--- config.mk ---
export PLATFORM = asap7
export DESIGN_NAME = word_serializer_flat
export DESIGN_NICKNAME = d
export VERILOG_FILES = /design/src/rtl/word_serializer_pkg.sv /design/src/rtl/word_serializer_if.sv /design/src/rtl/word_serializer_bit_down_counter.sv /design/src/rtl/word_serializer.sv /design/src/flat_wrapper.sv
export SDC_FILE = /design/constraint.sdc
export NUM_CORES = 1
export LEC_CHECK = 0
export BUFFER_PORTS_ARGS = -buffer_cell BUFx2_ASAP7_75t_R
export CAP_MARGIN = 40
export CORE_MARGIN = 1.5
export CORE_UTILIZATION = 40
export CORNER = BC
export DETAILED_ROUTE_END_ITERATION = 16
export GPL_ROUTABILITY_DRIVEN = 0
export PLACE_DENSITY_LB_ADDON = 0.12
export SETUP_SLACK_MARGIN = 40.0
export SYNTH_ARGS = -nofsm -noshare
export SYNTH_HDL_FRONTEND = slang
export SYNTH_SLANG_ARGS = --single-unit
--- constraint.sdc ---
# times in ps, capacitances in fF
create_clock -name clk -period 340 [get_ports clk]
set_input_delay 34 -clock clk [delete_from_list [all_inputs] [get_ports clk]]
set_output_delay 34 -clock clk [all_outputs]
set_load 2 [all_outputs]
--- src/rtl/word_serializer_pkg.sv ---
// Shared state encoding and handshake helper for the word serializer
// and its matching deserializer.
package word_serializer_pkg;

    typedef enum logic {
        STATE_IDLE  = 1'b0,
        STATE_SHIFT = 1'b1
    } state_e;

    function automatic logic hs_fire(input logic valid, input logic ready);
        return valid & ready;
    endfunction

endpackage

--- src/rtl/word_serializer_if.sv ---
// Load-side and serial-side handshake bundle of the word serializer.
// The serializer takes the slave modport; the feeding logic takes master.
interface word_serializer_if #(
    parameter int Width = 8
) ();

    logic             load_valid;
    logic             load_ready;
    logic [Width-1:0] D;
    logic             tx_valid;
    logic             tx_ready;
    logic             tx_bit;
    logic             tx_last;
    logic             busy;

    modport master (
        output load_valid, D, tx_ready,
        input  load_ready, tx_valid, tx_bit, tx_last, busy
    );

    modport slave (
        input  load_valid, D, tx_ready,
        output load_ready, tx_valid, tx_bit, tx_last, busy
    );

endinterface

--- src/rtl/word_serializer_bit_down_counter.sv ---
// Loadable down counter with zero flag; it saturates at zero rather than
// wrapping, so callers can decrement unconditionally.
module bit_down_counter #(
    parameter int Width = 3
) (
    input  logic             clk,
    input  logic             rst,
    input  logic             load_i,
    input  logic [Width-1:0] load_val_i,
    input  logic             dec_i,
    output logic             zero_o
);

    logic [Width-1:0] cnt_q;
    logic [Width-1:0] cnt_d;

    // Load wins over decrement so a back-to-back reload on the last bit works.
    always_comb begin
        cnt_d = cnt_q;
        if (load_i) begin
            cnt_d = load_val_i;
        end else if (dec_i && (cnt_q != '0)) begin
            cnt_d = cnt_q - 1'b1;
        end
    end

    always_ff @(posedge clk or posedge rst) begin
        if (rst) begin
            cnt_q <= '0;
        end else begin
            cnt_q <= cnt_d;
        end
    end

    assign zero_o = (cnt_q == '0);

endmodule

--- src/rtl/word_serializer.sv ---
// Parallel-to-serial word reader: loads a word via valid/ready and emits it
// one bit per accepted transfer, reloading on the last bit for full throughput.
module word_serializer
    import word_serializer_pkg::*;
#(
    parameter int   Width    = 8,
    parameter bit   MsbFirst = 1'b1,
    parameter logic IdleBit  = 1'b0
) (
    input logic                clk,
    input logic                rst,
    word_serializer_if.slave   bus
);

    localparam int CntW = (Width > 1) ? $clog2(Width) : 1;
    localparam logic [CntW-1:0] LastIdx = CntW'(Width - 1);

    state_e           state_q;
    state_e           state_d;
    logic [Width-1:0] shreg_q;
    logic [Width-1:0] shreg_d;
    logic             cnt_zero;
    logic             in_shift;
    logic             last_bit;
    logic             load_fire;
    logic             tx_fire;

    assign in_shift  = (state_q == STATE_SHIFT);
    assign last_bit  = in_shift & cnt_zero;
    assign tx_fire   = hs_fire(in_shift, bus.tx_ready);
    // Combinational through tx_ready so the next word lands without an idle cycle.
    assign bus.load_ready = ~in_shift | (last_bit & bus.tx_ready);
    assign load_fire = hs_fire(bus.load_valid, bus.load_ready);

    assign bus.tx_valid = in_shift;
    assign bus.busy     = in_shift;
    assign bus.tx_last  = last_bit;
    assign bus.tx_bit   = in_shift ? (MsbFirst ? shreg_q[Width-1] : shreg_q[0]) : IdleBit;

    always_comb begin
        state_d = state_q;
        shreg_d = shreg_q;
        if (load_fire) begin
            shreg_d = bus.D;
            state_d = STATE_SHIFT;
        end else if (tx_fire) begin
            if (cnt_zero) begin
                state_d = STATE_IDLE;
            end else if (MsbFirst) begin
                shreg_d = {shreg_q[Width-2:0], 1'b0};
            end else begin
                shreg_d = {1'b0, shreg_q[Width-1:1]};
            end
        end
    end

    always_ff @(posedge clk or posedge rst) begin
        if (rst) begin
            state_q <= STATE_IDLE;
            shreg_q <= '0;
        end else begin
            state_q <= state_d;
            shreg_q <= shreg_d;
        end
    end

    bit_down_counter #(
        .Width (CntW)
    ) u_cnt (
        .clk        (clk),
        .rst        (rst),
        .load_i     (load_fire),
        .load_val_i (LastIdx),
        .dec_i      (tx_fire),
        .zero_o     (cnt_zero)
    );

endmodule

--- src/flat_wrapper.sv ---
// flat-port wrapper written by rule: the top's interface ports become plain ports
module word_serializer_flat import word_serializer_pkg::*;
#(
    parameter int   Width    = 8,
    parameter bit   MsbFirst = 1'b1,
    parameter logic IdleBit  = 1'b0
)
  (clk, rst, bus_load_valid, bus_D, bus_tx_ready, bus_load_ready, bus_tx_valid, bus_tx_bit, bus_tx_last, bus_busy);
  word_serializer_if #(.Width(Width)) bus_i ();
  input logic clk;
  input logic rst;
  input wire logic [$bits(bus_i.load_valid)-1:0] bus_load_valid;
  input wire logic [$bits(bus_i.D)-1:0] bus_D;
  input wire logic [$bits(bus_i.tx_ready)-1:0] bus_tx_ready;
  output wire logic [$bits(bus_i.load_ready)-1:0] bus_load_ready;
  output wire logic [$bits(bus_i.tx_valid)-1:0] bus_tx_valid;
  output wire logic [$bits(bus_i.tx_bit)-1:0] bus_tx_bit;
  output wire logic [$bits(bus_i.tx_last)-1:0] bus_tx_last;
  output wire logic [$bits(bus_i.busy)-1:0] bus_busy;
  assign bus_i.load_valid = bus_load_valid;
  assign bus_i.D = bus_D;
  assign bus_i.tx_ready = bus_tx_ready;
  assign bus_load_ready = bus_i.load_ready;
  assign bus_tx_valid = bus_i.tx_valid;
  assign bus_tx_bit = bus_i.tx_bit;
  assign bus_tx_last = bus_i.tx_last;
  assign bus_busy = bus_i.busy;
  word_serializer #(.Width(Width), .MsbFirst(MsbFirst), .IdleBit(IdleBit)) u_core (.clk(clk), .rst(rst), .bus(bus_i));
endmodule
--- asap7_excerpts/config.mk ---
# From asap7/config.mk (excerpt)
# A value set with ?= is a default, which the design's own settings replace.
export DONT_USE_CELLS          = *x1p*_ASAP7* *xp*_ASAP7*
export DONT_USE_CELLS          += SDF* ICG*
export IO_PLACER_H             ?= M4
export IO_PLACER_V             ?= M5
export PLACE_DENSITY ?= 0.60
export MIN_ROUTING_LAYER       ?= M2
export MIN_CLK_ROUTING_LAYER   ?= M4
export MAX_ROUTING_LAYER       ?= M7
--- asap7_excerpts/tech.lef ---
# From asap7/lef/asap7_tech_1x_201209.lef (excerpt)
LAYER M2
  TYPE ROUTING ;
  DIRECTION HORIZONTAL ;
  WIDTH 0.018 ;
  PITCH 0.045 0.036 ;
END M2
LAYER M3
  TYPE ROUTING ;
  DIRECTION VERTICAL ;
  PITCH 0.036 ;
  WIDTH 0.018 ;
END M3
LAYER M4
  TYPE ROUTING ;
  DIRECTION HORIZONTAL ;
  PITCH 0.048 ;
  WIDTH 0.024 ;
END M4
LAYER M5
  TYPE ROUTING ;
  DIRECTION VERTICAL ;
  PITCH 0.048 ;
  WIDTH 0.024 ;
END M5
LAYER M6
  TYPE ROUTING ;
  DIRECTION HORIZONTAL ;
  PITCH 0.064 ;
  WIDTH 0.032 ;
END M6
LAYER M7
  TYPE ROUTING ;
  DIRECTION VERTICAL ;
  PITCH 0.064 ;
  WIDTH 0.032 ;
  TYPE ROUTING ;
  DIRECTION VERTICAL ;
END M7
# From asap7/lef/asap7sc7p5t_28_R_1x_220121a.lef (excerpt)
SITE asap7sc7p5t
  CLASS CORE ;
  SIZE 0.054 BY 0.270 ;
END asap7sc7p5t
--- asap7_excerpts/setRC.tcl ---
# From asap7/setRC.tcl (excerpt)
# kohm/um and fF/um, for estimates until the routed wires are extracted.
set_layer_rc -layer M2 -resistance 4.62311E-02 -capacitance 1.84542E-01
set_layer_rc -layer M3 -resistance 3.63251E-02 -capacitance 1.53955E-01
set_layer_rc -layer M4 -resistance 2.03083E-02 -capacitance 1.89434E-01
set_layer_rc -layer M5 -resistance 1.93005E-02 -capacitance 1.71593E-01
set_layer_rc -layer M6 -resistance 1.18619E-02 -capacitance 1.76146E-01
set_layer_rc -layer M7 -resistance 1.25311E-02 -capacitance 1.47030E-01
set_wire_rc -signal -resistance 3.23151E-02 -capacitance 1.73323E-01
set_wire_rc -clock -resistance 5.13971E-02 -capacitance 1.44549E-01
--- asap7_excerpts/cells.lib ---
/* Excerpt of the cell library that the flow read, with its values unchanged. It holds, for a
   selection of cell families, the type with the most instances after synthesis. Some cells of the
   worst setup path after layout are included. Delay tables are given for some arcs of that path,
   cut to the rows and columns near its slews and loads. All files have the units and conditions of
   the first. Everything else is left out. */
/* asap7/lib/NLDM/asap7sc7p5t_AO_RVT_FF_nldm_211120.lib.gz */
library (asap7sc7p5t_AO_RVT_FF_nldm_211120) {
  delay_model : table_lookup;
  capacitive_load_unit (1,ff);
  leakage_power_unit : "1pW";
  time_unit : "1ps";
  voltage_unit : "1V";
  nom_temperature : 0;
  nom_voltage : 0.77;
  operating_conditions (PVT_0P77V_0C) {
    process : 1;
    temperature : 0;
    voltage : 0.77;
  }
  cell (AO31x2_ASAP7_75t_R) {
    area : 0.23328;
    leakage_power () {
      value : 141.733;
    }
    pin (Y) {
      direction : output;
      function : "(A1 * A2 * A3) + (B)";
      max_capacitance : 92.16;
    }
    pin (A1) {
      direction : input;
      capacitance : 1.23661;
      rise_capacitance : 1.22024;
      fall_capacitance : 1.23661;
    }
    pin (A2) {
      direction : input;
      capacitance : 1.15767;
      rise_capacitance : 1.15767;
      fall_capacitance : 1.15603;
    }
    pin (A3) {
      direction : input;
      capacitance : 1.1476;
      rise_capacitance : 1.1476;
      fall_capacitance : 1.14603;
    }
    pin (B) {
      direction : input;
      capacitance : 0.995971;
      rise_capacitance : 0.995971;
      fall_capacitance : 0.99529;
    }
  }
}
/* asap7/lib/NLDM/asap7sc7p5t_INVBUF_RVT_FF_nldm_220122.lib.gz */
library (asap7sc7p5t_INVBUF_RVT_FF_nldm_211120) {
  lu_table_template (delay_template_7x7_x1) {
    variable_1 : input_net_transition;
    variable_2 : total_output_net_capacitance;
  }
  cell (BUFx2_ASAP7_75t_R) {
    area : 0.0729;
    pin (Y) {
      direction : output;
      function : "A";
      max_capacitance : 92.16;
      timing () {
        related_pin : "A";
        timing_sense : positive_unate;
        timing_type : combinational;
        cell_fall (delay_template_7x7_x1) {
          index_1 ("5, 10");
          index_2 ("1.44, 2.88, 5.76");
          values ( \
            "13.3951, 15.6055, 19.421", \
            "15.033, 17.2451, 21.0313" \
          );
        }
      }
    }
    pin (A) {
      direction : input;
      capacitance : 0.577042;
      rise_capacitance : 0.577042;
      fall_capacitance : 0.576706;
    }
  }
  cell (BUFx3_ASAP7_75t_R) {
    area : 0.08748;
    pin (Y) {
      direction : output;
      function : "A";
      max_capacitance : 92.16;
      timing () {
        related_pin : "A";
        timing_sense : positive_unate;
        timing_type : combinational;
        cell_rise (delay_template_7x7_x1) {
          index_1 ("5, 10, 20");
          index_2 ("11.52, 23.04");
          values ( \
            "21.4832, 31.7658", \
            "22.9715, 33.2555", \
            "25.6585, 35.9459" \
          );
        }
      }
    }
    pin (A) {
      direction : input;
      capacitance : 0.693513;
      rise_capacitance : 0.693366;
      fall_capacitance : 0.693513;
    }
  }
  cell (INVx1_ASAP7_75t_R) {
    area : 0.04374;
    leakage_power () {
      value : 32.6162;
    }
    pin (Y) {
      direction : output;
      function : "!A";
      max_capacitance : 46.08;
      timing () {
        related_pin : "A";
        timing_sense : negative_unate;
        timing_type : combinational;
        cell_fall (delay_template_7x7_x1) {
          index_1 ("20, 40, 80");
          index_2 ("11.52, 23.04");
          values ( \
            "34.4354, 61.0358", \
            "40.9069, 67.4718", \
            "53.035, 80.1167" \
          );
        }
      }
    }
    pin (A) {
      direction : input;
      capacitance : 0.683716;
      rise_capacitance : 0.683678;
      fall_capacitance : 0.683716;
    }
  }
}
/* asap7/lib/NLDM/asap7sc7p5t_OA_RVT_FF_nldm_211120.lib.gz */
library (asap7sc7p5t_OA_RVT_FF_nldm_211120) {
  cell (OA211x2_ASAP7_75t_R) {
    area : 0.11664;
    leakage_power () {
      value : 109.87;
    }
    pin (Y) {
      direction : output;
      function : "(A1 * B * C) + (A2 * B * C)";
      max_capacitance : 92.16;
    }
    pin (A1) {
      direction : input;
      capacitance : 0.541166;
      rise_capacitance : 0.536639;
      fall_capacitance : 0.541166;
    }
    pin (A2) {
      direction : input;
      capacitance : 0.570419;
      rise_capacitance : 0.570067;
      fall_capacitance : 0.570419;
    }
    pin (B) {
      direction : input;
      capacitance : 0.437017;
      rise_capacitance : 0.437017;
      fall_capacitance : 0.430291;
    }
    pin (C) {
      direction : input;
      capacitance : 0.447261;
      rise_capacitance : 0.447261;
      fall_capacitance : 0.439142;
    }
  }
}
/* asap7/lib/NLDM/asap7sc7p5t_SIMPLE_RVT_FF_nldm_211120.lib.gz */
library (asap7sc7p5t_SIMPLE_RVT_FF_nldm_250407) {
  lu_table_template (delay_template_7x7) {
    variable_1 : input_net_transition;
    variable_2 : total_output_net_capacitance;
  }
  cell (AND2x2_ASAP7_75t_R) {
    area : 0.08748;
    pin (Y) {
      direction : output;
      function : "(A * B)";
      max_capacitance : 92.16;
      timing () {
        related_pin : "A";
        timing_sense : positive_unate;
        timing_type : combinational;
        cell_fall (delay_template_7x7) {
          index_1 ("40, 80, 160");
          index_2 ("1.44, 2.88, 5.76");
          values ( \
            "25.0816, 27.4386, 31.3662", \
            "32.54, 35.0937, 39.1746", \
            "43.3031, 46.1448, 50.5439" \
          );
        }
      }
    }
    pin (A) {
      direction : input;
      capacitance : 0.565527;
      rise_capacitance : 0.565527;
      fall_capacitance : 0.554236;
    }
    pin (B) {
      direction : input;
      capacitance : 0.577011;
      rise_capacitance : 0.576139;
      fall_capacitance : 0.577011;
    }
  }
  cell (OR4x1_ASAP7_75t_R) {
    area : 0.10206;
    cell_leakage_power : 68.2901;
    leakage_power () {
      value : 68.2901;
    }
    pin (Y) {
      direction : output;
      function : "(A) + (B) + (C) + (D)";
      max_capacitance : 46.08;
    }
    pin (A) {
      direction : input;
      capacitance : 0.65693;
      rise_capacitance : 0.65693;
      fall_capacitance : 0.65538;
    }
    pin (B) {
      direction : input;
      capacitance : 0.613645;
      rise_capacitance : 0.602144;
      fall_capacitance : 0.613645;
    }
    pin (C) {
      direction : input;
      capacitance : 0.612334;
      rise_capacitance : 0.599666;
      fall_capacitance : 0.612334;
    }
    pin (D) {
      direction : input;
      capacitance : 0.630443;
      rise_capacitance : 0.61667;
      fall_capacitance : 0.630443;
    }
  }
}
/* asap7/lib/NLDM/asap7sc7p5t_SEQ_RVT_FF_nldm_220123.lib */
library (asap7sc7p5t_SEQ_RVT_FF_nldm_220123) {
  lu_table_template (delay_template_7x7) {
    variable_1 : input_net_transition;
    variable_2 : total_output_net_capacitance;
  }
  cell (DFFASRHQNx1_ASAP7_75t_R) {
    area : 0.37908;
    leakage_power () {
      value : 190.671;
    }
    pin (QN) {
      direction : output;
      function : "IQN";
      max_capacitance : 46.08;
      timing () {
        related_pin : "CLK";
        timing_sense : non_unate;
        timing_type : rising_edge;
        cell_rise (delay_template_7x7) {
          index_1 ("10, 20, 40");
          index_2 ("0.72, 1.44, 2.88");
          values ( \
            "38.459, 42.001, 47.8334", \
            "41.1668, 44.7092, 50.5411", \
            "45.1073, 48.6359, 54.4694" \
          );
        }
      }
    }
    pin (CLK) {
      direction : input;
      capacitance : 0.503152;
      rise_capacitance : 0.503152;
      fall_capacitance : 0.502958;
    }
    pin (D) {
      direction : input;
      capacitance : 0.623429;
      rise_capacitance : 0.623429;
      fall_capacitance : 0.620511;
    }
    pin (RESETN) {
      direction : input;
      capacitance : 0.802909;
      rise_capacitance : 0.802909;
      fall_capacitance : 0.800303;
    }
    pin (SETN) {
      direction : input;
      capacitance : 1.16446;
      rise_capacitance : 1.16211;
      fall_capacitance : 1.16446;
    }
    ff (IQN,IQNN) {
      clear : "!SETN";
      clocked_on : "CLK";
      next_state : "!D";
      preset : "!RESETN";
    }
  }
}
; ---- Word level (Yosys, flattened, before mapping)
; Cells that the tools add are included.
[op_classes]
add_sub_neg = 1
eq_ne = 1
mux = 9
bitwise_logic = 6
n_reduce_logical = 8
[op_table]
columns = op, count
row1 = 2-to-1 mux 8 bit, 3
row2 = 2-to-1 mux 3 bit, 2
row3 = nonzero test 2 bit, 3
row4 = AND 1 bit, 4
row5 = 2-to-1 mux 1 bit, 4
row6 = AND reduction 2 bit, 2
row7 = zero test 3 bit, 1
row8 = nonzero test 3 bit, 1
row9 = "subtractor 3 x 1 -> 3 bit, second input constant", 1
row10 = "inequality test 2 bit, second input constant", 1
row11 = logical AND 1 bit, 1
row12 = inverter 1 bit, 1
row13 = bitwise OR 1 bit, 1
[word_totals]
ff_bits = 12
in_bits = 12
output_inout_bits = 5
word_cells = 28

; ---- Depth between registers and ports, before layout
[depth]
word_depth = 7
mapped_depth = 6

; ---- Modules after synthesis
; From an unflattened synthesis, not the netlist that was laid out.
[hier_totals]
cells_unflattened = 91
area_unflattened_um2 = 11.737
[by_module_without_submodules]
columns = mod, instances, cells_per_inst, area_per_inst_um2, seq_area_each_um2
row1 = word_serializer, 1, 72, 9.156, 3.412
row2 = bit_down_counter, 1, 19, 2.581, 1.137

; ---- Least setup slack after synthesis
; No wires, ideal clock.
[synth_timing]
path_type = register to register
from = reg u_core.u_cnt.cnt_q[2]
to = reg u_core.u_cnt.cnt_q[0]
setup_ps = 14.8
arrival_time_ps = 144.5
required_ps = 325.2
path_slack_ps = 180.7
stages_incl_launch_ff = 6
path_buffers = 2
synth_period_minus_slack_ps = 159.3
cell_sequence = DFFASRHQNx1 > AND4x1 > BUFx6f > OR2x2 > BUFx6f > AO221x2
[synth_between]
elab_chain_len = 6
[synth_lines]
columns = item, line_no
row1 = start: declaration, word_serializer_bit_down_counter.sv:14  ; logic [Width-1:0] cnt_q;
row2 = start signal: assignment, word_serializer_bit_down_counter.sv:31  ; cnt_q <= cnt_d;
row3 = zero test 3 bit *, word_serializer_bit_down_counter.sv:35  ; assign zero_o = (cnt_q == '0);
row4 = AND 1 bit *, word_serializer.sv:29  ; assign last_bit = in_shift & cnt_zero;
row5 = AND 1 bit *, word_serializer.sv:32  ; assign bus.load_ready = ~in_shift | (last_bit & bus.tx_ready);
row6 = bitwise OR 1 bit *, word_serializer.sv:32
row7 = via bus_load_ready, flat_wrapper.sv:15  ; output wire logic [$bits(bus_i.load_ready)-1:0] bus_load_ready;
row8 = AND 1 bit *, word_serializer_pkg.sv:11  ; return valid & ready;
row9 = 2-to-1 mux 3 bit or nonzero test 2 bit (tied branches), -
; The timed path passes the listed nets; every way through them passes the cells marked *.
; A chain may end at the register's enable or synchronous reset.

; ---- Final worst setup path
[layout_timing]
from = reg u_core.state_q, in the netlist u_core.bus.busy
to = out bus_tx_last
[layout_between]
elab_chain_len = 1
[layout_lines]
columns = item, line_no
row1 = start: declaration, word_serializer.sv:18  ; state_e state_q;
row2 = start signal: assignment, word_serializer.sv:62  ; state_q <= state_d;
row3 = AND 1 bit, word_serializer.sv:29
row4 = end: declaration, flat_wrapper.sv:18  ; output wire logic [$bits(bus_i.tx_last)-1:0] bus_tx_last;
; Every way passes these cells.

; ---- Cells and area after synthesis, for the excerpt's cell types
[synth_cell_usage]
columns = lib_cell, count, area_um2
row1 = INVx1, 15, 0.656
row2 = AO31x2, 14, 3.266
row3 = DFFASRHQNx1, 12, 4.549
row4 = OA211x2, 8, 0.933
row5 = OR4x1, 7, 0.714
row6 = BUFx2, 6, 0.437
row7 = AND2x2, 1, 0.087
row8 = types not in the excerpt (17), 23, 2.799
row9 = total, 86, 13.443

; ---- Slew, load and delay along the final worst setup path
; Extracted parasitics: loads include the wires, and delays are computed at the effective capacitance, not at the whole load.
[layout_launch]
path_type = register to output
launch_clk_at_ps = 29.3
[layout_path_arcs]
columns = lib_cell, pins, edges, input_wire_delay_ps, input_transition_ps, load_cap_fF, arc_delay_ps
row1 = DFFASRHQNx1, CLK->QN, rise->rise, 0.0, 15.7, 0.72, 40.0
row2 = BUFx3, A->Y, rise->rise, 0.1, 13.1, 15.88, 26.3
row3 = INVx1, A->Y, rise->fall, 2.8, 38.1, 15.30, 48.3
row4 = AND2x2, A->Y, fall->fall, 0.9, 83.7, 0.68, 31.7
row5 = BUFx2, A->Y, fall->fall, 0.1, 8.1, 2.13, 15.4
[layout_capture]
arrival_time_ps = 194.9
required_ps = 306.0
path_slack_ps = 111.1

==> impl_metrics.toml <==
[floorplanning]
initial_core_util = 0.410
die_area_um2 = 77.4
chipWidth_um = 8.80
pin_count = 17
num_rows = 21
die_h_um = 8.80
core_region_area_um2 = 32.8

[cts]
ctsRootBufferMaster = "BUFx2_ASAP7_75t_R"
ctsHtreeMaxLevel = 1
tritoncts_num_sinks = 12
post_cts_hold_buffer_count = 0
cts_tree = "done"
clk_latency_ps = 29
postCtsSetupRepairBufs = 0
clock_tree.buffer_depth = 2
numCtsBuffers = 3
ctsResizeCount = 0
clkSlewWorstSetupHoldPaths_ps = 16

[worst_setup_path]
crit_arrival_ps = 195
critical_path.max_fanout = 21
critPathLaunchType = "register"
critical_path.n_buffers_inverters = 3
critical-path-max-stage-delay_ps = 48
crit_chain = "BUFx3, INVx1, AND2x2, BUFx2"
timing.critical_path.slowest_stage_cell = "INVx1_ASAP7_75t_R"
type_of_destination_of_the_critical_path = "output pin"
path_class = "register to output pin"
critical_path_required_ps = 306
critPathTopFamily = "buffers and inverters"

[synth]
synth_flop_cell = "DFFASRHQNx1_ASAP7_75t_R"
synthMostInstantiatedCell = "INVx1_ASAP7_75t_R"
synth_seq_area_share = 0.338
ys_top_cells_by_area = "DFFASRHQNx1_ASAP7_75t_R 34%, AO31x2_ASAP7_75t_R 24%, OA211x2_ASAP7_75t_R 6.9%, OR4x1_ASAP7_75t_R 5.3%, INVx1_ASAP7_75t_R 4.9%"
synth_common_cells = "15 x INVx1_ASAP7_75t_R, 14 x AO31x2_ASAP7_75t_R, 12 x DFFASRHQNx1_ASAP7_75t_R, 8 x OA211x2_ASAP7_75t_R, 7 x OR4x1_ASAP7_75t_R"
netlist_instances = 86
synth_largest_type_area_fraction = 0.338
synth_warnings = 1
synth_area_leader_cell = "DFFASRHQNx1_ASAP7_75t_R"
yosysUniqueCellTypes = 24
synth.ff_latch_count = 12
syn_area_cell_um2 = 0.156
syn-cell-area_um2 = 13.4
asyncSetResetFlopFracSynth = 1.00

[sta]
post-route-worst-setup-slack_ps = 111
slew_violations = 0
setup-tns-final_ps = 0
fmax_mhz = 4370
worstMarginPinSlew_ps = 98.0
rsz0062_at_grt = "false"
max_slew_headroom = 0.694
finalSetupViolCount = 0
final.setup_skew_ps = 1.57
final_min_period_over_clock_period = 0.673
final-hold-violation-count = 0
final.min_clock_period_ps = 229

[routing]
detailedRoute.firstPassIterationCount = 2
antenna_left = 0
vias = 885
route.final.wire_length_um = 244
drt_drc_violations_left = 0
drt_iter0_drc = 22
wl_m4_um = 17
drt-vias-per-instance = 5.94
detail_route.wirelength.m2_um = 101
m3_length_um = 113
wire_per_inst_um = 1.64

[run]
max-cap-violations = 0

[placed_design]
place_area_um2 = 15.4
place_hpwl_um = 186
io_buffer_count = 16
dp_worst_setup_slack_ps = 145
post-place-cells = 146

[min_path]
worst_hold_path_type = "input pin to asynchronous set/reset pin"

[global_routing]
grt_pass1_vias = 846
global_route.overflow_total = 0
grt_pass1_wl_um = 397
maximum_number_of_pins_on_one_net_before_global_route_repair = 22
gr-usage-all-layers = 0.0406

[power]
power.density_nw_per_um2 = 22100
leakagePower_nw = 6.95
max-vdd-ir-drop_mv = 8.65

[layout]
antenna_cells = 0
final_stage_net_count = 121
post_route_cells_drive_above_1_share = 0.467
finish.cell_count_without_fillers = 149
syn2layout_area_growth_pct = 16.0
fin_area_um2 = 15.6

[outcome]
outcome = "completed"
-- worst register-to-register path: stages (launching register included) --
cell and delay (ps):
DFFASRHQNx1_ASAP7_75t_R 40, BUFx3_ASAP7_75t_R 26, INVx1_ASAP7_75t_R 55, AND5x1_ASAP7_75t_R 41, AO221x2_ASAP7_75t_R 17
-- cell usage in the layout, fill, tap and decap left out --
cell type	instances
AND5x1_ASAP7_75t_R	1
INVx1_ASAP7_75t_R	15
OAI21x1_ASAP7_75t_R	1
DFFASRHQNx1_ASAP7_75t_R	12
OR2x2_ASAP7_75t_R	1
AO221x2_ASAP7_75t_R	2
NAND3x1_ASAP7_75t_R	1
BUFx2_ASAP7_75t_R	19
OA211x2_ASAP7_75t_R	8
NAND2x1_ASAP7_75t_R	2
BUFx3_ASAP7_75t_R	1
AND4x1_ASAP7_75t_R	1
AO31x2_ASAP7_75t_R	14
AND2x2_ASAP7_75t_R	1
XNOR2x2_ASAP7_75t_R	1
NOR2x1_ASAP7_75t_R	1
TIEHIx1_ASAP7_75t_R	12
OA31x2_ASAP7_75t_R	1
OR3x2_ASAP7_75t_R	1
AND4x2_ASAP7_75t_R	1
AND3x1_ASAP7_75t_R	2
AOI22x1_ASAP7_75t_R	1
OR4x1_ASAP7_75t_R	7
AO21x1_ASAP7_75t_R	1
-- area by class of cell --
cell class,count,area (um^2)
clock buffers,3,0.219
repair buffers,17,1.25
fillers,175,17.2
multi-input cells,48,7.17
well taps,42,1.22
flip-flops and latches,12,4.55
inverters,15,0.656
tie cells,12,0.525
-- kinds of logic after synthesis --
group           Yosys count  synth area share
compound gates           28             0.379
buf+inv                  25             0.125
simple gates             19             0.143
flops                    12             0.338
xor+xnor                  1            0.0119
other cells               1           0.00325
-- sequential cells by signal (all words and copies together) (netlist names) --
register            flops
u_core.bus.busy         1
u_core.shreg_q          8
u_core.u_cnt.cnt_q      3
-- metal layers --
metal / global-route usage / vias up / part of all wire
M1: - / 343 / -
M2: 0.0866 / 489 / 0.41
M3: 0.0765 / 41 / 0.46
M4: 0.0176 / 12 / 0.070
M5: 0.0191 / 0 / 0.049
M6: 0 / 0 / 0
M7: 0 / - / 0
-- where the power goes --
part / total [mW] / internal, mW / switching [mW]
clock network: 0.0286 / 0.0119 / 0.0166
logic: 0.205 / 0.104 / 0.101
registers: 0.112 / 0.0923 / 0.0193
total: 0.345 / 0.208 / 0.137
-- path summary, 6_finish.rpt --
check / startpoint / endpoint / slack, ps / cells after the start
setup / recovery: u_core.bus.busy$_DFFE_PP0P_ / bus_tx_last / 111 / 4
hold / removal: rst / u_core.shreg_q[1]$_DFFE_PP0P_ / 18 / 2
setup reg to reg: u_core.bus.busy$_DFFE_PP0P_ / u_core.u_cnt.cnt_q[1]$_DFFE_PP0P_ / 149 / 4
hold reg to reg: u_core.u_cnt.cnt_q[2]$_DFFE_PP0P_ / u_core.u_cnt.cnt_q[2]$_DFFE_PP0P_ / 48 / 1
max in group asynchronous: rst / u_core.u_cnt.cnt_q[1]$_DFFE_PP0P_ / 307 / 2
min in group clk: bus_load_valid / u_core.bus.busy$_DFFE_PP0P_ / 34 / 3
-- per-stage QoR --
step | hold slack, ps | util | power (mW)
2_1_floorplan | 35.1 | - | 0.312
3_3_place_gp | 47.1 | 0.470 | 0.317
3_5_place_dp | 47.8 | 0.470 | 0.318
4_1_cts | 18.8 | 0.476 | 0.347
5_1_grt | 18.6 | 0.476 | 0.357
6_report | 18.3 | 0.476 | 0.345
No activity file was read; power rests on OpenSTA's default activity.
